===== src/rtl/mix_col_iter.sv =====
// ==== mix_col_iter: iterative (Inv)MixColumns with optional fused (Inv)ShiftRows ====
// Rev 1.0
`default_nettype none

module mix_col_iter #(
  parameter int COLS_PER_CYCLE = 1,
  parameter bit INV_EN         = 1'b1,
  parameter bit SHIFT_EN       = 1'b1
) (
  input  logic         clk,
  input  logic         rst_n,
  input  logic         in_valid,
  output logic         in_ready,
  input  logic [0:127] in_data,
  input  logic         mode_in,
  output logic         out_valid,
  input  logic         out_ready,
  output logic [0:127] out_data
);

  localparam logic [1:0] STEP     = 2'(COLS_PER_CYCLE);
  localparam logic [1:0] LAST_CNT = 2'(4 - COLS_PER_CYCLE);

  localparam logic [1:0] S_IDLE = 2'd0;
  localparam logic [1:0] S_BUSY = 2'd1;
  localparam logic [1:0] S_DONE = 2'd2;

  generate
    if (!(COLS_PER_CYCLE == 1 || COLS_PER_CYCLE == 2 || COLS_PER_CYCLE == 4)) begin : g_bad_cols
      $error("mix_col_iter: COLS_PER_CYCLE must be 1, 2 or 4");
    end
  endgenerate

  function automatic logic [7:0] xtime(input logic [7:0] x);
    return {x[6:0], 1'b0} ^ (x[7] ? 8'h1b : 8'h00);
  endfunction

  // Multiply by a 4-bit constant via shift-and-add over GF(2^8).
  function automatic logic [7:0] gmul(input logic [7:0] a, input logic [3:0] m);
    logic [7:0] p;
    logic [7:0] x;
    p = '0;
    x = a;
    for (int i = 0; i < 4; i++) begin
      if (m[i]) p = p ^ x;
      x = xtime(x);
    end
    return p;
  endfunction

  // Column word holds row 0 in the top byte; row r uses the base row rotated right by r.
  function automatic logic [31:0] mix_column(input logic [31:0] col, input logic inv);
    logic [7:0]  a [4];
    logic [3:0]  k [4];
    logic [7:0]  acc;
    logic [31:0] r;
    for (int i = 0; i < 4; i++) a[i] = col[31-8*i -: 8];
    if (inv) begin
      k[0] = 4'he; k[1] = 4'hb; k[2] = 4'hd; k[3] = 4'h9;
    end else begin
      k[0] = 4'h2; k[1] = 4'h3; k[2] = 4'h1; k[3] = 4'h1;
    end
    r = '0;
    for (int row = 0; row < 4; row++) begin
      acc = '0;
      for (int i = 0; i < 4; i++) acc = acc ^ gmul(a[(row + i) % 4], k[i]);
      r[31-8*row -: 8] = acc;
    end
    return r;
  endfunction

  // Byte k of a flat state sits at [127-8k -: 8]; byte (c,r) is k = 4c+r.
  function automatic logic [127:0] permute_rows(input logic [127:0] s, input logic inv);
    logic [127:0] o;
    int           sc;
    o = '0;
    for (int c = 0; c < 4; c++) begin
      for (int r = 0; r < 4; r++) begin
        sc = inv ? (c - r + 4) % 4 : (c + r) % 4;
        o[127-8*(4*c+r) -: 8] = s[127-8*(4*sc+r) -: 8];
      end
    end
    return o;
  endfunction

  logic [1:0]   state;
  logic [1:0]   state_nx;
  logic [1:0]   cnt;
  logic         mode_r;
  logic [31:0]  src [4];
  logic [31:0]  res [4];
  logic [127:0] in_flat;
  logic [127:0] in_loaded;
  logic [127:0] res_flat;
  logic [127:0] out_flat;
  logic         mode_eff;
  logic         accept;
  logic [1:0]   lane_idx [COLS_PER_CYCLE];
  logic [31:0]  lane_out [COLS_PER_CYCLE];

  assign in_flat   = in_data;
  assign mode_eff  = INV_EN && mode_in;
  assign accept    = in_valid && in_ready;
  // Forward ShiftRows is folded in at load time so the lanes only see whole columns.
  assign in_loaded = (SHIFT_EN && !mode_eff) ? permute_rows(in_flat, 1'b0) : in_flat;

  generate
    for (genvar j = 0; j < COLS_PER_CYCLE; j++) begin : g_lane
      assign lane_idx[j] = cnt + 2'(j);
      assign lane_out[j] = mix_column(src[lane_idx[j]], mode_r);
    end
  endgenerate

  always_ff @(posedge clk or negedge rst_n) begin
    if (!rst_n) begin
      state <= S_IDLE;
    end else begin
      state <= state_nx;
    end
  end

  always_comb begin
    state_nx = state;
    case (state)
      S_IDLE:  if (accept) state_nx = S_BUSY;
      S_BUSY:  if (cnt == LAST_CNT) state_nx = S_DONE;
      S_DONE:  if (out_ready) state_nx = S_IDLE;
      default: state_nx = S_IDLE;
    endcase
  end

  always_comb begin
    in_ready  = (state == S_IDLE);
    out_valid = (state == S_DONE);
  end

  always_ff @(posedge clk or negedge rst_n) begin
    if (!rst_n) begin
      cnt    <= '0;
      mode_r <= 1'b0;
      for (int c = 0; c < 4; c++) begin
        src[c] <= '0;
        res[c] <= '0;
      end
    end else if (state == S_IDLE) begin
      if (accept) begin
        cnt    <= '0;
        mode_r <= mode_eff;
        for (int c = 0; c < 4; c++) src[c] <= in_loaded[127-32*c -: 32];
      end
    end else if (state == S_BUSY) begin
      for (int j = 0; j < COLS_PER_CYCLE; j++) res[lane_idx[j]] <= lane_out[j];
      cnt <= cnt + STEP;
    end
  end

  always_comb begin
    res_flat = '0;
    for (int c = 0; c < 4; c++) res_flat[127-32*c -: 32] = res[c];
  end

  // InvShiftRows is pure wiring on the registered result.
  assign out_flat = (SHIFT_EN && mode_r) ? permute_rows(res_flat, 1'b1) : res_flat;
  assign out_data = out_flat;

endmodule

`default_nettype wire

===== config.mk =====
export PLATFORM = asap7
export DESIGN_NAME = mix_col_iter
export DESIGN_NICKNAME = d
export VERILOG_FILES = /design/src/rtl/mix_col_iter.sv
export SDC_FILE = /design/constraint.sdc
export NUM_CORES = 1
export LEC_CHECK = 0
export BUFFER_PORTS_ARGS = -buffer_cell BUFx2_ASAP7_75t_R
export CORE_UTILIZATION = 60
export CORNER = BC
export CTS_CLUSTER_DIAMETER = 30
export CTS_CLUSTER_SIZE = 24
export DETAILED_ROUTE_END_ITERATION = 12
export PLACE_DENSITY_LB_ADDON = 0.15
export RECOVER_POWER = 25
export SYNTH_ARGS = -nofsm -noshare
export SYNTH_HDL_FRONTEND = slang
export SYNTH_SLANG_ARGS = --single-unit

===== constraint.sdc =====
# times in ps, capacitances in fF
create_clock -name clk -period 330 [get_ports clk]
set_input_delay 49.5 -clock clk [delete_from_list [all_inputs] [get_ports clk]]
set_output_delay 49.5 -clock clk [all_outputs]
set_load 2 [all_outputs]

===== asap7_excerpts/config.mk =====
# From asap7/config.mk (excerpt)
# A value set with ?= is a default, which the design's own settings replace.
export DONT_USE_CELLS          = *x1p*_ASAP7* *xp*_ASAP7*
export DONT_USE_CELLS          += SDF* ICG*
export PLACE_DENSITY ?= 0.60
export MIN_ROUTING_LAYER       ?= M2
export MIN_CLK_ROUTING_LAYER   ?= M4
export MAX_ROUTING_LAYER       ?= M7

===== asap7_excerpts/tech.lef =====
# From asap7/lef/asap7_tech_1x_201209.lef (excerpt)
LAYER M1
  TYPE ROUTING ;
  DIRECTION VERTICAL ;
  PITCH 0.036 ;
  WIDTH 0.018 ;
END M1
LAYER M2
  TYPE ROUTING ;
  DIRECTION HORIZONTAL ;
  WIDTH 0.018 ;
  PITCH 0.045 0.036 ;
END M2
LAYER M3
  TYPE ROUTING ;
  DIRECTION VERTICAL ;
  PITCH 0.036 ;
  WIDTH 0.018 ;
END M3
LAYER M4
  TYPE ROUTING ;
  DIRECTION HORIZONTAL ;
  PITCH 0.048 ;
  WIDTH 0.024 ;
END M4
LAYER M5
  TYPE ROUTING ;
  DIRECTION VERTICAL ;
  PITCH 0.048 ;
  WIDTH 0.024 ;
END M5
LAYER M6
  TYPE ROUTING ;
  DIRECTION HORIZONTAL ;
  PITCH 0.064 ;
  WIDTH 0.032 ;
END M6
LAYER M7
  TYPE ROUTING ;
  DIRECTION VERTICAL ;
  PITCH 0.064 ;
  WIDTH 0.032 ;
  TYPE ROUTING ;
  DIRECTION VERTICAL ;
END M7
# From asap7/lef/asap7sc7p5t_28_R_1x_220121a.lef (excerpt)
SITE asap7sc7p5t
  CLASS CORE ;
  SIZE 0.054 BY 0.270 ;
END asap7sc7p5t

===== asap7_excerpts/setRC.tcl =====
# From asap7/setRC.tcl (excerpt)
# Resistance in kohm and capacitance in fF, per um of wire. Final timing uses extracted values instead.
set_layer_rc -layer M2 -resistance 4.62311E-02 -capacitance 1.84542E-01
set_layer_rc -layer M3 -resistance 3.63251E-02 -capacitance 1.53955E-01
set_layer_rc -layer M4 -resistance 2.03083E-02 -capacitance 1.89434E-01
set_layer_rc -layer M5 -resistance 1.93005E-02 -capacitance 1.71593E-01
set_layer_rc -layer M6 -resistance 1.18619E-02 -capacitance 1.76146E-01
set_layer_rc -layer M7 -resistance 1.25311E-02 -capacitance 1.47030E-01
set_wire_rc -signal -resistance 3.23151E-02 -capacitance 1.73323E-01
set_wire_rc -clock -resistance 5.13971E-02 -capacitance 1.44549E-01

===== asap7_excerpts/cells.lib =====
/* Parts of the Liberty data used for synthesis and timing (excerpt, values as in the source).
   Cells: for some kinds of gate, the type with the most total area after synthesis (run 1). It also
   covers part of the worst setup path after layout (run 1). Delay tables are given for some arcs of
   that path, cut to the rows and columns near its slews and loads. Where several tables fit an
   arc's edges, the slowest sets its delay; tables that set no delay on this path are left out.
   Further tables are examples, with their first few index points only. All files have the units and
   conditions of the first. Everything else is left out. */
/* asap7/lib/NLDM/asap7sc7p5t_AO_RVT_FF_nldm_211120.lib.gz */
library (asap7sc7p5t_AO_RVT_FF_nldm_211120) {
  delay_model : table_lookup;
  capacitive_load_unit (1,ff);
  leakage_power_unit : "1pW";
  time_unit : "1ps";
  voltage_unit : "1V";
  nom_temperature : 0;
  nom_voltage : 0.77;
  operating_conditions (PVT_0P77V_0C) {
    process : 1;
    temperature : 0;
    voltage : 0.77;
  }
  lu_table_template (delay_template_7x7_x1) {
    variable_1 : input_net_transition;
    variable_2 : total_output_net_capacitance;
  }
  cell (AO211x2_ASAP7_75t_R) {
    area : 0.23328;
    leakage_power () {
      value : 124.736;
    }
    pin (Y) {
      direction : output;
      function : "(A1 * A2) + (B) + (C)";
      timing () {
        related_pin : "B";
        timing_sense : positive_unate;
        timing_type : combinational;
        when : "(A1 * !A2 * !C)";
        cell_rise (delay_template_7x7_x1) {
          index_1 ("5, 10, 20");
          index_2 ("5.76, 11.52");
          values ( \
            "24.2706, 32.1995", \
            "25.663, 33.5975", \
            "28.7498, 36.6788" \
          );
        }
      }
    }
    pin (A1) {
      direction : input;
      capacitance : 0.99904;
    }
    pin (A2) {
      direction : input;
      capacitance : 0.946684;
    }
    pin (B) {
      direction : input;
      capacitance : 0.903784;
    }
    pin (C) {
      direction : input;
      capacitance : 0.944065;
    }
  }
  cell (AO21x2_ASAP7_75t_R) {
    area : 0.10206;
    pin (Y) {
      direction : output;
      function : "(A1 * A2) + (B)";
      timing () {
        related_pin : "A1";
        timing_sense : positive_unate;
        timing_type : combinational;
        cell_rise (delay_template_7x7_x1) {
          index_1 ("20, 40");
          index_2 ("1.44, 2.88");
          values ( \
            "17.6515, 20.1772", \
            "20.2086, 22.7785" \
          );
        }
      }
    }
    pin (A1) {
      direction : input;
      capacitance : 0.619635;
    }
    pin (A2) {
      direction : input;
      capacitance : 0.635558;
    }
    pin (B) {
      direction : input;
      capacitance : 0.635811;
    }
  }
}
/* asap7/lib/NLDM/asap7sc7p5t_INVBUF_RVT_FF_nldm_220122.lib.gz */
library (asap7sc7p5t_INVBUF_RVT_FF_nldm_211120) {
  lu_table_template (delay_template_7x7_x1) {
    variable_1 : input_net_transition;
    variable_2 : total_output_net_capacitance;
  }
  cell (BUFx6f_ASAP7_75t_R) {
    area : 0.1458;
    pin (Y) {
      direction : output;
      function : "A";
      timing () {
        related_pin : "A";
        timing_sense : positive_unate;
        timing_type : combinational;
        cell_fall (delay_template_7x7_x1) {
          index_1 ("10, 20");
          index_2 ("11.52, 23.04");
          values ( \
            "17.745, 22.5971", \
            "20.795, 25.6444" \
          );
        }
      }
    }
    pin (A) {
      direction : input;
      capacitance : 1.33316;
    }
  }
}
/* asap7/lib/NLDM/asap7sc7p5t_OA_RVT_FF_nldm_211120.lib.gz */
library (asap7sc7p5t_OA_RVT_FF_nldm_211120) {
  lu_table_template (delay_template_7x7_x1) {
    variable_1 : input_net_transition;
    variable_2 : total_output_net_capacitance;
  }
  cell (OA211x2_ASAP7_75t_R) {
    area : 0.11664;
    leakage_power () {
      value : 109.87;
    }
    pin (Y) {
      direction : output;
      function : "(A1 * B * C) + (A2 * B * C)";
    }
    pin (A1) {
      direction : input;
      capacitance : 0.541166;
    }
    pin (A2) {
      direction : input;
      capacitance : 0.570419;
    }
    pin (B) {
      direction : input;
      capacitance : 0.437017;
    }
    pin (C) {
      direction : input;
      capacitance : 0.447261;
    }
  }
  cell (OA21x2_ASAP7_75t_R) {
    area : 0.10206;
    pin (Y) {
      direction : output;
      function : "(A1 * B) + (A2 * B)";
      timing () {
        related_pin : "A2";
        timing_sense : positive_unate;
        timing_type : combinational;
        cell_rise (delay_template_7x7_x1) {
          index_1 ("5, 10, 20");
          index_2 ("2.88, 5.76");
          values ( \
            "17.7537, 22.1247", \
            "19.1316, 23.4977", \
            "21.8512, 26.2193" \
          );
        }
      }
    }
    pin (A1) {
      direction : input;
      capacitance : 0.618357;
    }
    pin (A2) {
      direction : input;
      capacitance : 0.64849;
    }
    pin (B) {
      direction : input;
      capacitance : 0.636321;
    }
  }
}
/* asap7/lib/NLDM/asap7sc7p5t_SIMPLE_RVT_FF_nldm_211120.lib.gz */
library (asap7sc7p5t_SIMPLE_RVT_FF_nldm_250407) {
  lu_table_template (delay_template_7x7) {
    variable_1 : input_net_transition;
    variable_2 : total_output_net_capacitance;
  }
  power_lut_template (power_template_7x7) {
    variable_1 : input_transition_time;
    variable_2 : total_output_net_capacitance;
  }
  cell (AND2x2_ASAP7_75t_R) {
    area : 0.08748;
    pin (Y) {
      direction : output;
      function : "(A * B)";
      timing () {
        related_pin : "A";
        timing_sense : positive_unate;
        timing_type : combinational;
        cell_fall (delay_template_7x7) {
          index_1 ("5, 10, 20");
          index_2 ("1.44, 2.88");
          values ( \
            "14.7889, 17.0451", \
            "16.4898, 18.7461", \
            "19.8157, 22.0731" \
          );
        }
      }
    }
    pin (A) {
      direction : input;
      capacitance : 0.565527;
    }
    pin (B) {
      direction : input;
      capacitance : 0.577011;
    }
  }
  cell (AND3x1_ASAP7_75t_R) {
    area : 0.08748;
    pin (Y) {
      direction : output;
      function : "(A * B * C)";
      timing () {
        related_pin : "B";
        timing_sense : positive_unate;
        timing_type : combinational;
        cell_rise (delay_template_7x7) {
          index_1 ("20, 40");
          index_2 ("0.72, 1.44");
          values ( \
            "19.5793, 22.1907", \
            "22.2795, 24.9614" \
          );
        }
      }
    }
    pin (A) {
      direction : input;
      capacitance : 0.653322;
    }
    pin (B) {
      direction : input;
      capacitance : 0.612447;
    }
    pin (C) {
      direction : input;
      capacitance : 0.645417;
    }
  }
  cell (NAND2x1_ASAP7_75t_R) {
    area : 0.08748;
    cell_leakage_power : 73.0228;
    leakage_power () {
      value : 73.0228;
    }
    pin (Y) {
      direction : output;
      function : "(!A) + (!B)";
      internal_power () {
        related_pin : "B";
        rise_power (power_template_7x7) {
          index_1 ("5, 10");
          index_2 ("0.72, 1.44, 2.88");
          values ( \
            "0.258992, 0.283162, 0.305277", \
            "0.236216, 0.257186, 0.281577" \
          );
        }
      }
    }
    pin (A) {
      direction : input;
      capacitance : 1.07898;
    }
    pin (B) {
      direction : input;
      capacitance : 1.08055;
    }
  }
  cell (XNOR2x2_ASAP7_75t_R) {
    area : 0.16038;
    cell_leakage_power : 154.365;
    leakage_power () {
      value : 154.365;
    }
    pin (Y) {
      direction : output;
      function : "(A * B) + (!A * !B)";
    }
    pin (A) {
      direction : input;
      capacitance : 1.08224;
    }
    pin (B) {
      direction : input;
      capacitance : 1.01434;
    }
  }
}
/* asap7/lib/NLDM/asap7sc7p5t_SEQ_RVT_FF_nldm_220123.lib */
library (asap7sc7p5t_SEQ_RVT_FF_nldm_220123) {
  lu_table_template (delay_template_7x7) {
    variable_1 : input_net_transition;
    variable_2 : total_output_net_capacitance;
  }
  power_lut_template (passive_power_template_7x1) {
    variable_1 : input_transition_time;
  }
  cell (DFFASRHQNx1_ASAP7_75t_R) {
    area : 0.37908;
    leakage_power () {
      value : 190.671;
    }
    pin (QN) {
      direction : output;
      function : "IQN";
      timing () {
        related_pin : "CLK";
        timing_sense : non_unate;
        timing_type : rising_edge;
        cell_fall (delay_template_7x7) {
          index_1 ("10, 20");
          index_2 ("0.72, 1.44, 2.88");
          values ( \
            "38.0546, 41.9779, 48.2945", \
            "40.8568, 44.7739, 51.0991" \
          );
        }
      }
    }
    pin (CLK) {
      direction : input;
      capacitance : 0.503152;
      internal_power () {
        when : "(!D * !RESETN * !SETN * !QN)";
        rise_power (passive_power_template_7x1) {
          index_1 ("5, 10, 20");
          values ( \
            "0.3345, 0.32966, 0.324972" \
          );
        }
      }
    }
    pin (D) {
      direction : input;
      capacitance : 0.623429;
    }
    pin (RESETN) {
      direction : input;
      capacitance : 0.802909;
    }
    pin (SETN) {
      direction : input;
      capacitance : 1.16446;
    }
    ff (IQN,IQNN) {
      clear : "!SETN";
      clocked_on : "CLK";
      next_state : "!D";
      preset : "!RESETN";
    }
  }
}

# [Word level (Yosys, flattened, before mapping)]
# Index checks and enable logic that the tools add are counted.
[classes] n_lt_le_gt_ge=2 bitwise_logic=74 reduce_logical=8 n_eq_ne=6 n_addsub=1 n_mux=92
[op_table] operator="8-bit two-way mux" n=64
[op_table] operator="8-bit XOR" n=60
[op_table] operator="120-bit two-way mux" n=2
[op_table] operator="128-bit bitwise mux" n=1
[op_table] operator="32-bit two-way mux" n=3
[op_table] operator="8-bit by 5-bit XOR with 8-bit output" n=12
[op_table] operator="32-bit binary-select mux with 2-bit select" n=1
[op_table] operator="32-bit demux with 2-bit select" n=1
[op_table] operator="5-bit two-way mux" n=12
[op_table] operator="16-bit two-way mux" n=1
[op_table] operator="2-bit two-way mux" n=6
[op_table] operator="2-bit one-hot mux with 3 select lines" n=1
[op_table] operator="2-bit AND reduction" n=3
[op_table] operator="2-bit equality test (second input constant)" n=2
[op_table] operator="2-bit by 1-bit inequality test with 1-bit output (second input constant)" n=2
[op_table] operator="3-bit >= comparator (second input constant)" n=1
[op_table] operator="3-bit by 1-bit less-than comparator with 1-bit output (second input constant)" n=1
[op_table] operator="2-bit inverter with 3-bit output" n=1
[op_table] operator="3-bit AND reduction" n=1
[op_table] operator="2-bit by 1-bit adder with 2-bit output (second input constant)" n=1
[op_table] operator="2-bit by 1-bit equality test with 1-bit output (second input constant)" n=1
[op_table] operator="1-bit logical AND" n=2
[op_table] operator="2-bit zero test" n=1
[op_table] operator="2-bit inequality test (second input constant)" n=1
[op_table] operator="other kinds (2)" n=2
[totals] out_inout_bits=130 regBits=261 word_cells=194

# [Logic depth before layout (Yosys ltp)]
# Gate-level depths: netlist (run 1).
[depth] word_depth=16 depth_mapped=12 depth_no_buf=9

# [Worst setup path after synthesis (run 1)]
# OpenSTA, ideal clock, no wires.
[synth_path] kind="flip-flop to flip-flop" from="reg cnt[1]" to="reg res[54] in the netlist's numbering" stages_incl_launch_ff=11 setup_slack_ps=16.3 n_path_buf=1 setup_ps=14.7 arrival_ps=299.0 required_ps=315.3 cell_sequence="DFFASRHQNx1 -> INVx3 -> BUFx3 -> AOI211x1 -> OA211x2 -> OR3x1 -> OA211x2 -> OR3x1 -> AND4x1 -> NOR3x1 -> OA31x2"
[synth_between] elab_chain_len=15 word_cells_on_any_way=57 cone_classes="order compare: 2; mux: 26; bitwise: 28; reduce/logical: 1"
[synth_lines] element="from (decl)" line="88" source="logic [1:0] cnt;"
[synth_lines] element="from (signal assigned)" line="153" source="cnt <= cnt + STEP;"
[synth_lines] element="2-bit inverter with 3-bit output (not written as such) *" line="110, 152"
[synth_lines] element="32-bit binary-select mux with 2-bit select" line="110" source="assign lane_out[j] = mix_column(src[lane_idx[j]], mode_r);"
[synth_lines] element="32-bit two-way mux (not written as such) (2 in series)" line="110"
[synth_lines] element="8-bit two-way mux or 8-bit by 5-bit XOR with 8-bit output (tied branches)" line="45, 35"
[synth_lines] element="8-bit XOR" line="45" source="if (m[i]) p = p ^ x;"
[synth_lines] element="8-bit two-way mux" line="45"
[synth_lines] element="8-bit XOR" line="45"
[synth_lines] element="8-bit two-way mux" line="45"
[synth_lines] element="8-bit XOR" line="45"
[synth_lines] element="8-bit two-way mux" line="45"
[synth_lines] element="8-bit XOR (3 in series)" line="66" source="for (int i = 0; i < 4; i++) acc = acc ^ gmul(a[(row + i) % 4], k[i]);"
[synth_lines] element="128-bit bitwise mux *" line="152" source="for (int j = 0; j < COLS_PER_CYCLE; j++) res[lane_idx[j]] <= lane_out[j];"
[synth_lines] element="to (signal, indexed assignment)" line="143" source="res[c] <= '0;"
[synth_lines] element="to (decl)" line="91" source="logic [31:0] res [4];"
# Mark *: on every way between the ends. The rest lies on a longest branch, timed or not. The select of a mux whose other input is x is not followed.
# A chain may end at the register's enable or synchronous reset.

# [Final worst setup path (run 1)]
[layout_path] from="reg cnt[1]" to="reg res[91] in the netlist's numbering"
[layout_between] elab_chain_len=16 word_cells_on_any_way=65 cone_classes="order compare: 2; mux: 34; bitwise: 28; reduce/logical: 1"
[layout_lines] element="2-bit inverter with 3-bit output (not written as such) *" line="110, 152"
[layout_lines] element="32-bit binary-select mux with 2-bit select" line="110"
[layout_lines] element="32-bit two-way mux (not written as such) (2 in series)" line="110"
[layout_lines] element="5-bit two-way mux" line="35" source="return {x[6:0], 1'b0} ^ (x[7] ? 8'h1b : 8'h00);"
[layout_lines] element="8-bit by 5-bit XOR with 8-bit output" line="35"
[layout_lines] element="8-bit XOR" line="45"
[layout_lines] element="8-bit two-way mux" line="45"
[layout_lines] element="8-bit XOR" line="45"
[layout_lines] element="8-bit two-way mux" line="45"
[layout_lines] element="8-bit XOR" line="45"
[layout_lines] element="8-bit two-way mux" line="45"
[layout_lines] element="8-bit XOR (3 in series)" line="66"
[layout_lines] element="128-bit bitwise mux *" line="152"
# Marks and branches as above.

# [Cells and area after synthesis (run 1), for the excerpt's cell types]
[synth_cell_usage] cell="DFFASRHQNx1" n=261 area_um2=98.940
[synth_cell_usage] cell="NAND2x1" n=279 area_um2=24.407
[synth_cell_usage] cell="XNOR2x2" n=144 area_um2=23.095
[synth_cell_usage] cell="AO211x2" n=90 area_um2=20.995
[synth_cell_usage] cell="OA211x2" n=156 area_um2=18.196
[synth_cell_usage] cell="OA21x2" n=158 area_um2=16.125
[synth_cell_usage] cell="AND2x2" n=171 area_um2=14.959
[synth_cell_usage] cell="AND3x1" n=15 area_um2=1.312
[synth_cell_usage] cell="BUFx6f" n=2 area_um2=0.292
[synth_cell_usage] cell="other types (27)" n=858 area_um2=79.257
[synth_cell_usage] cell="total" n=2134 area_um2=297.578

# [Slew, load and delay along the final worst setup path (run 1)]
# Loads are pin plus wire capacitance. Wire resistance can move a delay away from a plain table lookup.
[layout_launch] kind="flip-flop to flip-flop" launch_clock_arrival_ps=64.7
[layout_arcs] cell="DFFASRHQNx1" arc="CLK -> QN" edge_in_out="rise -> fall" input_wire_delay_ps=0.0 in_slew_ps=14.4 fanout=1 load_cap_fF=1.38 cell_delay_ps=42.9 t_out_ps=107.5
[layout_arcs] cell="BUFx6f" arc="A -> Y" edge_in_out="fall -> fall" input_wire_delay_ps=0.1 in_slew_ps=18.7 fanout=5 load_cap_fF=14.15 cell_delay_ps=20.6 t_out_ps=128.2
[layout_arcs] cell="BUFx4f" arc="A -> Y" edge_in_out="fall -> fall" input_wire_delay_ps=2.7 in_slew_ps=18.6 fanout=7 load_cap_fF=7.02 cell_delay_ps=19.7 t_out_ps=150.6
[layout_arcs] cell="AND2x2" arc="A -> Y" edge_in_out="fall -> fall" input_wire_delay_ps=0.7 in_slew_ps=13.2 fanout=2 load_cap_fF=2.36 cell_delay_ps=18.9 t_out_ps=170.2
[layout_arcs] cell="AOI211x1" arc="C -> Y" edge_in_out="fall -> rise" input_wire_delay_ps=0.2 in_slew_ps=10.0 fanout=3 load_cap_fF=2.49 cell_delay_ps=16.7 t_out_ps=187.1
[layout_arcs] cell="BUFx3" arc="A -> Y" edge_in_out="rise -> rise" input_wire_delay_ps=0.4 in_slew_ps=30.1 fanout=4 load_cap_fF=4.25 cell_delay_ps=20.4 t_out_ps=207.9
[layout_arcs] cell="AO211x2" arc="B -> Y" edge_in_out="rise -> rise" input_wire_delay_ps=1.0 in_slew_ps=13.0 fanout=5 load_cap_fF=6.82 cell_delay_ps=27.9 t_out_ps=236.8
[layout_arcs] cell="AO21x2" arc="A1 -> Y" edge_in_out="rise -> rise" input_wire_delay_ps=0.2 in_slew_ps=25.6 fanout=3 load_cap_fF=2.83 cell_delay_ps=20.7 t_out_ps=257.7
[layout_arcs] cell="AO221x1" arc="B1 -> Y" edge_in_out="rise -> rise" input_wire_delay_ps=0.2 in_slew_ps=13.0 fanout=1 load_cap_fF=1.00 cell_delay_ps=20.1 t_out_ps=278.0
[layout_arcs] cell="AND4x2" arc="B -> Y" edge_in_out="rise -> rise" input_wire_delay_ps=0.1 in_slew_ps=12.3 fanout=5 load_cap_fF=5.69 cell_delay_ps=34.2 t_out_ps=312.3
[layout_arcs] cell="AND3x1" arc="B -> Y" edge_in_out="rise -> rise" input_wire_delay_ps=1.6 in_slew_ps=26.4 fanout=1 load_cap_fF=0.72 cell_delay_ps=20.4 t_out_ps=334.3
[layout_arcs] cell="OA21x2" arc="A2 -> Y" edge_in_out="rise -> rise" input_wire_delay_ps=0.1 in_slew_ps=10.1 fanout=4 load_cap_fF=4.48 cell_delay_ps=21.4 t_out_ps=355.7
[layout_arcs] cell="OA31x2" arc="A1 -> Y" edge_in_out="rise -> rise" input_wire_delay_ps=0.5 in_slew_ps=18.2 fanout=1 load_cap_fF=0.83 cell_delay_ps=23.6 t_out_ps=379.9
[layout_path_end] arrival_ps=380.0 required_ps=377.9 setup_slack_ps=-2.1

==> impl_results.rst, run 1 <==
.. list-table::
   :header-rows: 1

   * - Metric
     - Value
   * - Max Root-Sink Buffers
     - 3
   * - Clock insertion delay at the later pin of the skew report
     - 68 ps
   * - Floorplan row count
     - 82
   * - Max capacitance violation total
     - 0
   * - Net count, final
     - 2,814
   * - Synthesized instance count
     - 2,134
   * - Type of the most critical hold path
     - in -> reg
   * - Fraction of final layout cells with drive strength greater than 1
     - 0.464
   * - Synth top area cells
     - DFFASRHQNx1_ASAP7_75t_R (33%), NAND2x1_ASAP7_75t_R (8.2%), XNOR2x2_ASAP7_75t_R (7.8%)
   * - Post-synthesis cell area
     - 298 um^2
   * - CTS tree
     - built
   * - Top Ports
     - 263
   * - Setup TNS after final layout
     - -10.2 ps
   * - Horizontal die dimension
     - 24.3 um
   * - Slew at the pin closest to its max-slew limit
     - 247 ps
   * - Largest delay share family, worst path
     - compound AO/OA/AOI/OAI gates
   * - Sum of overflow across all layers after global routing
     - 0
   * - Leading cell types by count after synthesis
     - NAND2x1_ASAP7_75t_R (279), DFFASRHQNx1_ASAP7_75t_R (261), INVx1_ASAP7_75t_R (219)
   * - Final weighted congestion in routability-driven placement
     - 0.691
   * - Total CTS buffers
     - 14
   * - Slowest library cell on the worst path
     - DFFASRHQNx1_ASAP7_75t_R
   * - 1st-pass router iterations
     - 4
   * - Overall die area
     - 589 um^2
   * - TritonCTS sink count
     - 261
   * - Largest stage delay on the critical path
     - 43 ps
   * - Post-synthesis register bit count
     - 261
   * - Worst Setup End Kind
     - register
   * - Worst-case hold slack
     - 4.73 ps
   * - DIE HEIGHT
     - 24.3 um
   * - Maximum fanout along the worst path
     - 7
   * - CP arrival
     - 380 ps
   * - Root cell of the clock tree
     - BUFx8_ASAP7_75t_R
   * - # setup viols final
     - 12
   * - Post-synth top area share
     - 0.332
   * - Detailed-route DRC error count
     - 0
   * - Maximum clock frequency
     - 3010 MHz
   * - Largest net degree at the start of global routing
     - 120
   * - WP buf/inv
     - 3
   * - Final ANT Viol Nets
     - 0
   * - Final worst path period need
     - 332 ps
   * - Clock Pin Slew Worst Setup and Hold Paths
     - 17 ps
   * - Area delta synth->final
     - 15.3%
   * - Final critical-path share of the clock period
     - 1.01
   * - Input/output buffers
     - 262
   * - Final Slew Violations
     - 0
   * - Worst endpoint required time
     - 378 ps
   * - Fillers
     - 2,589
   * - Wire length of the first global-routing pass
     - 10.2 mm
   * - Worst-case setup margin in the final layout
     - -2.08 ps
   * - Failing checks
     - setup timing
   * - Number of H-tree branching levels
     - 1
   * - Vias per inst
     - 7.56
   * - Post-synthesis sequential area ratio
     - 0.332
   * - Core Region
     - 491 um^2
   * - Post-route cell area
     - 343 um^2
   * - Yosys warnings
     - 1
   * - GR Util All Layers
     - 0.134
   * - FFs w/ async S/R, synth
     - 1.00
   * - Cell with the most instances after synthesis
     - NAND2x1_ASAP7_75t_R
   * - Outcome
     - complete, but fails checks
   * - Worst slew margin relative to its limit
     - 0.229
   * - Final wirelength
     - 6.75 mm
   * - DRC violation total after the first TritonRoute iteration
     - 476
   * - Post-placement cell area
     - 332 um^2
   * - Critical Path, Cell by Cell
     - BUFx6f -> BUFx4f -> AND2x2 -> AOI211x1 -> BUFx3 -> AO211x2 -> AO21x2 -> AO221x1 -> AND4x2 -> AND3x1 -> OA21x2 -> OA31x2
   * - Most used flip-flop cell after synthesis
     - DFFASRHQNx1_ASAP7_75t_R
   * - Number of diodes
     - 0
   * - Final worst clock skew
     - 8.09 ps
   * - Fin. Hold Viols
     - 0
   * - Post-detailed-placement half-perimeter wirelength
     - 5.44 mm
   * - Mean Syn Cell Area
     - 0.139 um^2
   * - Worst setup path class
     - reg -> reg
   * - Kind of start point of the critical path
     - register
   * - Via count of the first global-routing pass
     - 18,900
   * - Synth cell types
     - 36
   * - Largest area contributor in the netlist
     - DFFASRHQNx1_ASAP7_75t_R
   * - Number of vias in the routed layout
     - 21,500
   * - Unrepaired setup endpoints after global routing
     - yes
   * - Starting Density
     - 0.606
   * - Wire length per cell after detailed routing
     - 2.37 um
[final timing paths]
| check | from | to | slack, ps | cells after the start |
|---|---|---|---|---|
| setup / recovery | cnt[1]$_DFFE_PN0P_ | res[91]$_DFFE_PN0P_ | -2 | 12 |
| hold / removal | in_data[4] | src[123]$_DFFE_PN0P_ | 5 | 3 |
| setup reg to reg | cnt[1]$_DFFE_PN0P_ | res[91]$_DFFE_PN0P_ | -2 | 12 |
| hold reg to reg | src[87]$_DFFE_PN0P_ | src[87]$_DFFE_PN0P_ | 38 | 1 |
| max in group asynchronous | rst_n | res[81]$_DFFE_PN0P_ | 137 | 4 |
| min in group asynchronous | rst_n | res[87]$_DFFE_PN0P_ | 36 | 3 |
[what timing repair did]
| action | in CTS | in global routing |
|---|---|---|
| endpoints found under the hold margin | 52 | 2 |
| pin swaps | 0 | 29 |
| gates resized for setup | 3 | 39 |
| hold buffers | 32 | 1 |
| setup buffers | 6 | 14 |
| cloned | 1 | 2 |
| setup endpoints to repair | 52 | 119 |
[worst register-to-register path: stages (launching register included)]
cell                     delay (ps)
DFFASRHQNx1_ASAP7_75t_R          43
BUFx6f_ASAP7_75t_R               21
BUFx4f_ASAP7_75t_R               22
AND2x2_ASAP7_75t_R               20
AOI211x1_ASAP7_75t_R             17
BUFx3_ASAP7_75t_R                21
AO211x2_ASAP7_75t_R              29
AO21x2_ASAP7_75t_R               21
AO221x1_ASAP7_75t_R              20
AND4x2_ASAP7_75t_R               34
AND3x1_ASAP7_75t_R               22
OA21x2_ASAP7_75t_R               21
OA31x2_ASAP7_75t_R               24
[area by class of cell]
| class | count | area [um^2] | share of cell area |
|---|---|---|---|
| multi-input combinational | 1485 | 177 | 0.516 |
| tie | 261 | 11.4 | 0.0333 |
| tap | 164 | 4.78 | 0.0139 |
| sequential | 261 | 98.9 | 0.288 |
| inverter | 220 | 9.75 | 0.0284 |
| clock buffer | 16 | 4.61 | 0.0134 |
| timing repair buffer | 438 | 36.4 | 0.106 |
[state kept, by name, indices dropped and copies added (netlist names)]
register and count:
src 128, mode_r 1, cnt 2, res 128, state 2
[cell families after synthesis]
| family | after synthesis | share of synthesized area |
|---|---|---|
| other | 1 | 0.000147 |
| buffers and inverters | 387 | 0.0762 |
| XOR/XNOR | 168 | 0.0907 |
| AO/OA/AOI/OAI | 751 | 0.330 |
| AND/OR/NAND/NOR | 566 | 0.170 |
| flip-flops | 261 | 0.332 |
[layout by cell type (no fill, tap or decap), types with 12 or more instances in the layout]
master and count:
OA211x2_ASAP7_75t_R 156, OA21x2_ASAP7_75t_R 158, AND3x1_ASAP7_75t_R 14, AOI21x1_ASAP7_75t_R 117
TIEHIx1_ASAP7_75t_R 261, AO211x2_ASAP7_75t_R 90, XNOR2x2_ASAP7_75t_R 144, BUFx2_ASAP7_75t_R 300
BUFx6f_ASAP7_75t_R 27, AOI211x1_ASAP7_75t_R 61, DFFASRHQNx1_ASAP7_75t_R 261, XOR2x2_ASAP7_75t_R 20
BUFx3_ASAP7_75t_R 99, AO21x1_ASAP7_75t_R 126, NAND2x1_ASAP7_75t_R 276, INVx1_ASAP7_75t_R 217
AND2x2_ASAP7_75t_R 166, NOR2x1_ASAP7_75t_R 39, OA31x2_ASAP7_75t_R 13, OR3x1_ASAP7_75t_R 25
BUFx16f_ASAP7_75t_R 12
[per-layer routing]
| layer | GRT usage | vias up | wire (um) |
|---|---|---|---|
| M7 | 0.000762 | - | 3 |
| M6 | 0 | 2 | 0 |
| M5 | 0.0231 | 2 | 185 |
| M4 | 0.0279 | 190 | 696 |
| M3 | 0.286 | 1351 | 3440 |
| M2 | 0.317 | 12000 | 2430 |
| M1 | - | 8003 | - |
[through the flow]
stage	utilization	std cells	setup WS, ps
after detailed placement	0.676	2773	-5.28
final	0.698	2845	-2.08
after floorplan	-	2394	16.3
after global placement	0.676	2773	-1.89
after global routing	0.698	2845	-4.29
after CTS	0.692	2828	0.161
Power of run 1 is left out: the tool's default activity adds up to more than one toggle a clock period on the data nets, which glitch-free logic cannot reach.
==> run 2: changes to the inputs <==
--- a/config.mk
+++ b/config.mk
@@ -13,6 +13,7 @@
 export DETAILED_ROUTE_END_ITERATION = 12
 export PLACE_DENSITY_LB_ADDON = 0.15
 export RECOVER_POWER = 25
+export SETUP_SLACK_MARGIN = 30.0
 export SYNTH_ARGS = -nofsm -noshare
 export SYNTH_HDL_FRONTEND = slang
 export SYNTH_SLANG_ARGS = --single-unit
==> impl_results.rst, run 2 (same netlist as run 1, synthesis figures left out) <==
.. list-table::
   :header-rows: 1

   * - Metric
     - Value
   * - Total CTS buffers
     - 14
   * - Final worst clock skew
     - 7.86 ps
   * - Starting Density
     - 0.606
   * - Core Region
     - 491 um^2
   * - Final weighted congestion in routability-driven placement
     - 0.640
   * - Vias per inst
     - 7.57
   * - Maximum clock frequency
     - 3040 MHz
   * - Outcome
     - finished clean
   * - Largest regs
     - res x128, src x128
   * - Final critical-path share of the clock period
     - 0.997
   * - Number of vias in the routed layout
     - 21,500
   * - Post-detailed-placement half-perimeter wirelength
     - 5.40 mm
   * - Fraction of final layout cells with drive strength greater than 1
     - 0.465
   * - # setup viols final
     - 0
   * - Net count, final
     - 2,806
   * - Worst setup path class
     - reg -> reg
   * - Input/output buffers
     - 262
   * - 1st-pass router iterations
     - 4
   * - Root cell of the clock tree
     - BUFx8_ASAP7_75t_R
   * - M4 wire length
     - 749 um
   * - Maximum fanout along the worst path
     - 7
   * - Fin. Hold Viols
     - 0
   * - TritonCTS sink count
     - 261
   * - Fillers
     - 2,488
   * - Slew at the pin closest to its max-slew limit
     - 212 ps
   * - Number of H-tree branching levels
     - 1
   * - Sum of overflow across all layers after global routing
     - 0
   * - Final Slew Violations
     - 0
   * - WP buf/inv
     - 3
   * - Horizontal die dimension
     - 24.3 um
   * - Post-placement cell area
     - 329 um^2
   * - Top Ports
     - 263
   * - Detailed-route DRC error count
     - 0
   * - CP arrival
     - 378 ps
   * - Worst slew margin relative to its limit
     - 0.337
   * - Final wirelength
     - 6.87 mm
   * - Slowest library cell on the worst path
     - DFFASRHQNx1_ASAP7_75t_R
   * - Clock Pin Slew Worst Setup and Hold Paths
     - 16 ps
   * - CTS tree
     - built
   * - Wire length of the first global-routing pass
     - 10.3 mm
   * - Max Root-Sink Buffers
     - 3
   * - Routed wl M3
     - 3.52 mm
   * - DRC violation total after the first TritonRoute iteration
     - 533
   * - Final worst path period need
     - 329 ps
   * - GR Util M4
     - 0.0252
   * - Type of the most critical hold path
     - in -> reg
   * - Wire length per cell after detailed routing
     - 2.42 um
   * - M3 routing resource usage after global routing
     - 0.286
   * - Worst Setup End Kind
     - register
   * - Worst endpoint required time
     - 379 ps
   * - Most frequent cells in the layout
     - BUFx2_ASAP7_75t_R (300), NAND2x1_ASAP7_75t_R (271), DFFASRHQNx1_ASAP7_75t_R (261), TIEHIx1_ASAP7_75t_R (261), INVx1_ASAP7_75t_R (217)
   * - Most used routing layer
     - M2
   * - Post-route cell area
     - 346 um^2
   * - Largest stage delay on the critical path
     - 56 ps
   * - GR Util All Layers
     - 0.136
   * - Overall die area
     - 589 um^2
   * - Largest delay share family, worst path
     - compound AO/OA/AOI/OAI gates
   * - Unrepaired setup endpoints after global routing
     - yes
   * - DIE HEIGHT
     - 24.3 um
   * - Kind of start point of the critical path
     - register
   * - Area delta synth->final
     - 16.4%
   * - Number of diodes
     - 0
   * - Max capacitance violation total
     - 0
   * - Largest net degree at the start of global routing
     - 73
   * - Floorplan row count
     - 82
   * - Worst-case hold slack
     - 7.57 ps
   * - Wire length on M2
     - 2.40 mm
   * - Most frequent standard cell in the layout excluding fill and tap cells
     - BUFx2_ASAP7_75t_R
   * - Critical Path, Cell by Cell
     - INVx3 -> BUFx6f -> BUFx12f -> AO211x2 -> AO211x2 -> OA211x2 -> OA211x2 -> OR3x1 -> AND4x2 -> OA21x2 -> OA31x2
   * - Final ANT Viol Nets
     - 0
   * - M2 routing resource usage after global routing
     - 0.323
   * - Clock insertion delay at the later pin of the skew report
     - 67 ps
   * - Via count of the first global-routing pass
     - 18,900
[run 2: cell count changes in the layout (fill, tap and decap cells not counted), sizes merged]
cell,previous run,this run
BUF,454,446
[run 2: path summary, 6_finish.rpt]
check                                       end  slack, ps  cells after the start           startpoint
max                         res[54]$_DFFE_PN0P_        0.9                     11   cnt[0]$_DFFE_PN0P_
min                        src[127]$_DFFE_PN0P_          8                      3           in_data[0]
max reg2reg                 res[54]$_DFFE_PN0P_        0.9                     11   cnt[0]$_DFFE_PN0P_
min reg2reg                 src[73]$_DFFE_PN0P_         39                      1  src[73]$_DFFE_PN0P_
max in group asynchronous  src[111]$_DFFE_PN0P_        145                      4                rst_n
min in group asynchronous   res[52]$_DFFE_PN0P_         29                      3                rst_n
[run 2: area by class of cell]
| class | instances | area [um^2] | area share |
|---|---|---|---|
| multi-input combinational | 1485 | 178 | 0.515 |
| sequential | 261 | 98.9 | 0.286 |
| timing repair buffer | 430 | 38.5 | 0.111 |
| tie | 261 | 11.4 | 0.0330 |
| inverter | 220 | 9.77 | 0.0282 |
| tap | 164 | 4.78 | 0.0138 |
| clock buffer | 16 | 4.61 | 0.0133 |
[run 2: tightest hold or removal path, cell delays in order]
cell and delay, ps:
BUFx2_ASAP7_75t_R 10, BUFx2_ASAP7_75t_R 12, AO21x1_ASAP7_75t_R 14
[run 2: repair_timing]
action,4_1_cts,5_1_grt
hold buffers,32,1
gates cloned,2,7
setup buffers,22,29
setup endpoints to repair,220,192
pin swaps,27,66
gates resized for setup,31,53
hold endpoints to repair,69,2
[run 2: per-layer routing]
layer  up-vias  share of wire
M1        7987              -
M2       11900           0.35
M3        1413           0.51
M4         172           0.11
M5           0          0.029
M6           0              0
M7           -              0
[run 2: metrics by stage]
stage,TNS (ps),worst slack (ps),utilization,std cells
after floorplan,0,22.4,-,2394
after global placement,-19.6,-2.00,0.670,2728
after detailed placement,-131,-6.53,0.670,2728
after CTS,0,7.15,0.692,2800
after global routing,-74.6,-6.75,0.705,2837
final,0,0.869,0.705,2837
Power of run 2 is left out for the same reason.
==> run 3: changes to the inputs <==
--- a/config.mk
+++ b/config.mk
@@ -12,7 +12,6 @@
 export CTS_CLUSTER_SIZE = 24
 export DETAILED_ROUTE_END_ITERATION = 12
 export PLACE_DENSITY_LB_ADDON = 0.15
-export RECOVER_POWER = 25
 export SETUP_SLACK_MARGIN = 30.0
 export SYNTH_ARGS = -nofsm -noshare
 export SYNTH_HDL_FRONTEND = slang
==> impl_results.rst, run 3 (same netlist as run 1, synthesis figures left out) <==
.. list-table::
   :header-rows: 1

   * - Metric
     - Value
   * - CP arrival
     - 380 ps
   * - Outcome
     - complete, but fails checks
   * - Unrepaired setup endpoints after global routing
     - yes
   * - Setup TNS after final layout
     - -0.0636 ps
   * - Fin. Hold Viols
     - 0
   * - Worst-case hold slack
     - 7.47 ps
   * - Top Ports
     - 263
   * - Area delta synth->final
     - 16.5%
   * - Wire length of the first global-routing pass
     - 10.3 mm
   * - Horizontal die dimension
     - 24.3 um
   * - Final worst clock skew
     - 7.95 ps
   * - Final weighted congestion in routability-driven placement
     - 0.640
   * - Final wirelength
     - 6.88 mm
   * - Final critical-path share of the clock period
     - 1.00
   * - Fillers
     - 2,484
   * - Final ANT Viol Nets
     - 0
   * - Starting Density
     - 0.606
   * - Post-detailed-placement half-perimeter wirelength
     - 5.40 mm
   * - Via count of the first global-routing pass
     - 18,900
   * - DRC violation total after the first TritonRoute iteration
     - 514
   * - Final Slew Violations
     - 0
   * - Largest regs
     - res x128, src x128
   * - Clock insertion delay at the later pin of the skew report
     - 67 ps
   * - Final worst path period need
     - 330 ps
   * - Register-to-Register Setup Slack
     - -0.06 ps
   * - Placed Instances
     - 2,728
   * - Kind of start point of the critical path
     - register
   * - Number of H-tree branching levels
     - 1
   * - Core Region
     - 491 um^2
   * - Routed wl M3
     - 3.51 mm
   * - Input/output buffers
     - 262
   * - Detailed-route DRC error count
     - 0
   * - DIE HEIGHT
     - 24.3 um
   * - Number of vias in the routed layout
     - 21,500
   * - Fraction of final layout cells with drive strength greater than 1
     - 0.465
   * - GR Util All Layers
     - 0.136
   * - Max capacitance violation total
     - 0
   * - 1st-pass router iterations
     - 4
   * - Failing checks
     - setup timing
   * - Floorplan row count
     - 82
   * - Largest net degree at the start of global routing
     - 73
   * - Worst setup path class
     - reg -> reg
   * - Max Root-Sink Buffers
     - 3
   * - Slew at the pin closest to its max-slew limit
     - 158 ps
   * - Root cell of the clock tree
     - BUFx8_ASAP7_75t_R
   * - Clock Pin Slew Worst Setup and Hold Paths
     - 16 ps
   * - Sum of overflow across all layers after global routing
     - 0
   * - Worst-case setup margin in the final layout
     - -0.0636 ps
   * - Vias per inst
     - 7.57
   * - CTS tree
     - built
   * - Non-filler instance count after layout
     - 2,837
   * - Wire length per cell after detailed routing
     - 2.42 um
   * - Number of diodes
     - 0
   * - Net count, final
     - 2,806
   * - M4 wire length
     - 739 um
   * - Most frequent standard cell in the layout excluding fill and tap cells
     - BUFx2_ASAP7_75t_R
   * - Worst endpoint required time
     - 379 ps
   * - Maximum fanout along the worst path
     - 7
   * - Overall die area
     - 589 um^2
   * - Wire length on M2
     - 2.42 mm
   * - # setup viols final
     - 1
   * - Type of the most critical hold path
     - in -> reg
   * - Total CTS buffers
     - 14
   * - TritonCTS sink count
     - 261
   * - Worst slew margin relative to its limit
     - 0.506
   * - Most frequent cells in the layout
     - BUFx2_ASAP7_75t_R (294), NAND2x1_ASAP7_75t_R (271), DFFASRHQNx1_ASAP7_75t_R (261), TIEHIx1_ASAP7_75t_R (261), INVx1_ASAP7_75t_R (217)
   * - Area used by multi-input combinational logic
     - 178 um^2
   * - Maximum clock frequency
     - 3030 MHz
   * - Worst Setup End Kind
     - register
   * - Sequential cell area
     - 98.9 um^2
==> run 3: cell count changes in the layout (fill, tap and decap cells not counted) <==
cell | before | now
BUFx2_ASAP7_75t_R | 300 | 294
BUFx3_ASAP7_75t_R | 74 | 78
BUFx5_ASAP7_75t_R | 0 | 1
BUFx6f_ASAP7_75t_R | 29 | 30
==> run 3: what timing repair did <==
item,CTS,global route
gates resized for setup,31,53
gates cloned,2,7
endpoints found under the setup margin,220,192
setup buffers,22,29
endpoints found under the hold margin,69,2
pin swaps,27,66
hold buffers,32,1
==> run 3: worst max-delay path, cell delays in order (launching register included) <==
cell and delay (ps):
DFFASRHQNx1_ASAP7_75t_R 56, INVx3_ASAP7_75t_R 20, BUFx6f_ASAP7_75t_R 17, BUFx12f_ASAP7_75t_R 13
AO211x2_ASAP7_75t_R 24, AO211x2_ASAP7_75t_R 27, OA211x2_ASAP7_75t_R 27, OA211x2_ASAP7_75t_R 24
OR3x1_ASAP7_75t_R 12, AND4x2_ASAP7_75t_R 37, OA21x2_ASAP7_75t_R 26, OA31x2_ASAP7_75t_R 24
==> run 3: routing by layer <==
metal | part of all wire | up-vias | GRT usage
M7 | 0 | - | 0
M6 | 0 | 0 | 0
M5 | 0.030 | 0 | 0.0271
M4 | 0.11 | 186 | 0.0252
M3 | 0.51 | 1429 | 0.286
M2 | 0.35 | 11900 | 0.323
M1 | - | 7987 | -
==> run 3: path summary, 6_finish.rpt <==
check	startpoint	end	cells past startpoint
max	cnt[0]$_DFFE_PN0P_	res[54]$_DFFE_PN0P_	11
min	in_data[102]	src[25]$_DFFE_PN0P_	3
max reg2reg	cnt[0]$_DFFE_PN0P_	res[54]$_DFFE_PN0P_	11
min reg2reg	src[73]$_DFFE_PN0P_	src[73]$_DFFE_PN0P_	1
max in group asynchronous	rst_n	src[23]$_DFFE_PN0P_	4
min in group asynchronous	rst_n	res[52]$_DFFE_PN0P_	3
==> run 3: area by class of cell <==
| class | count | area share |
|---|---|---|
| clock buffers | 16 | 0.0133 |
| tie cells | 261 | 0.0329 |
| well taps | 164 | 0.0138 |
| repair buffers | 430 | 0.112 |
| flip-flops and latches | 261 | 0.285 |
| multi-input cells | 1485 | 0.515 |
| inverters | 220 | 0.0282 |
==> run 3: stage by stage <==
| step | setup WS (ps) | util | cell area, um^2 |
|---|---|---|---|
| 2_1_floorplan | 22.4 | - | 310 |
| 4_1_cts | 7.15 | 0.692 | 340 |
| 6_report | -0.0636 | 0.705 | 347 |
| 3_3_place_gp | -2.00 | 0.670 | 329 |
| 3_5_place_dp | -6.53 | 0.670 | 329 |
| 5_1_grt | -6.75 | 0.705 | 347 |
Power of run 3 is left out for the same reason.
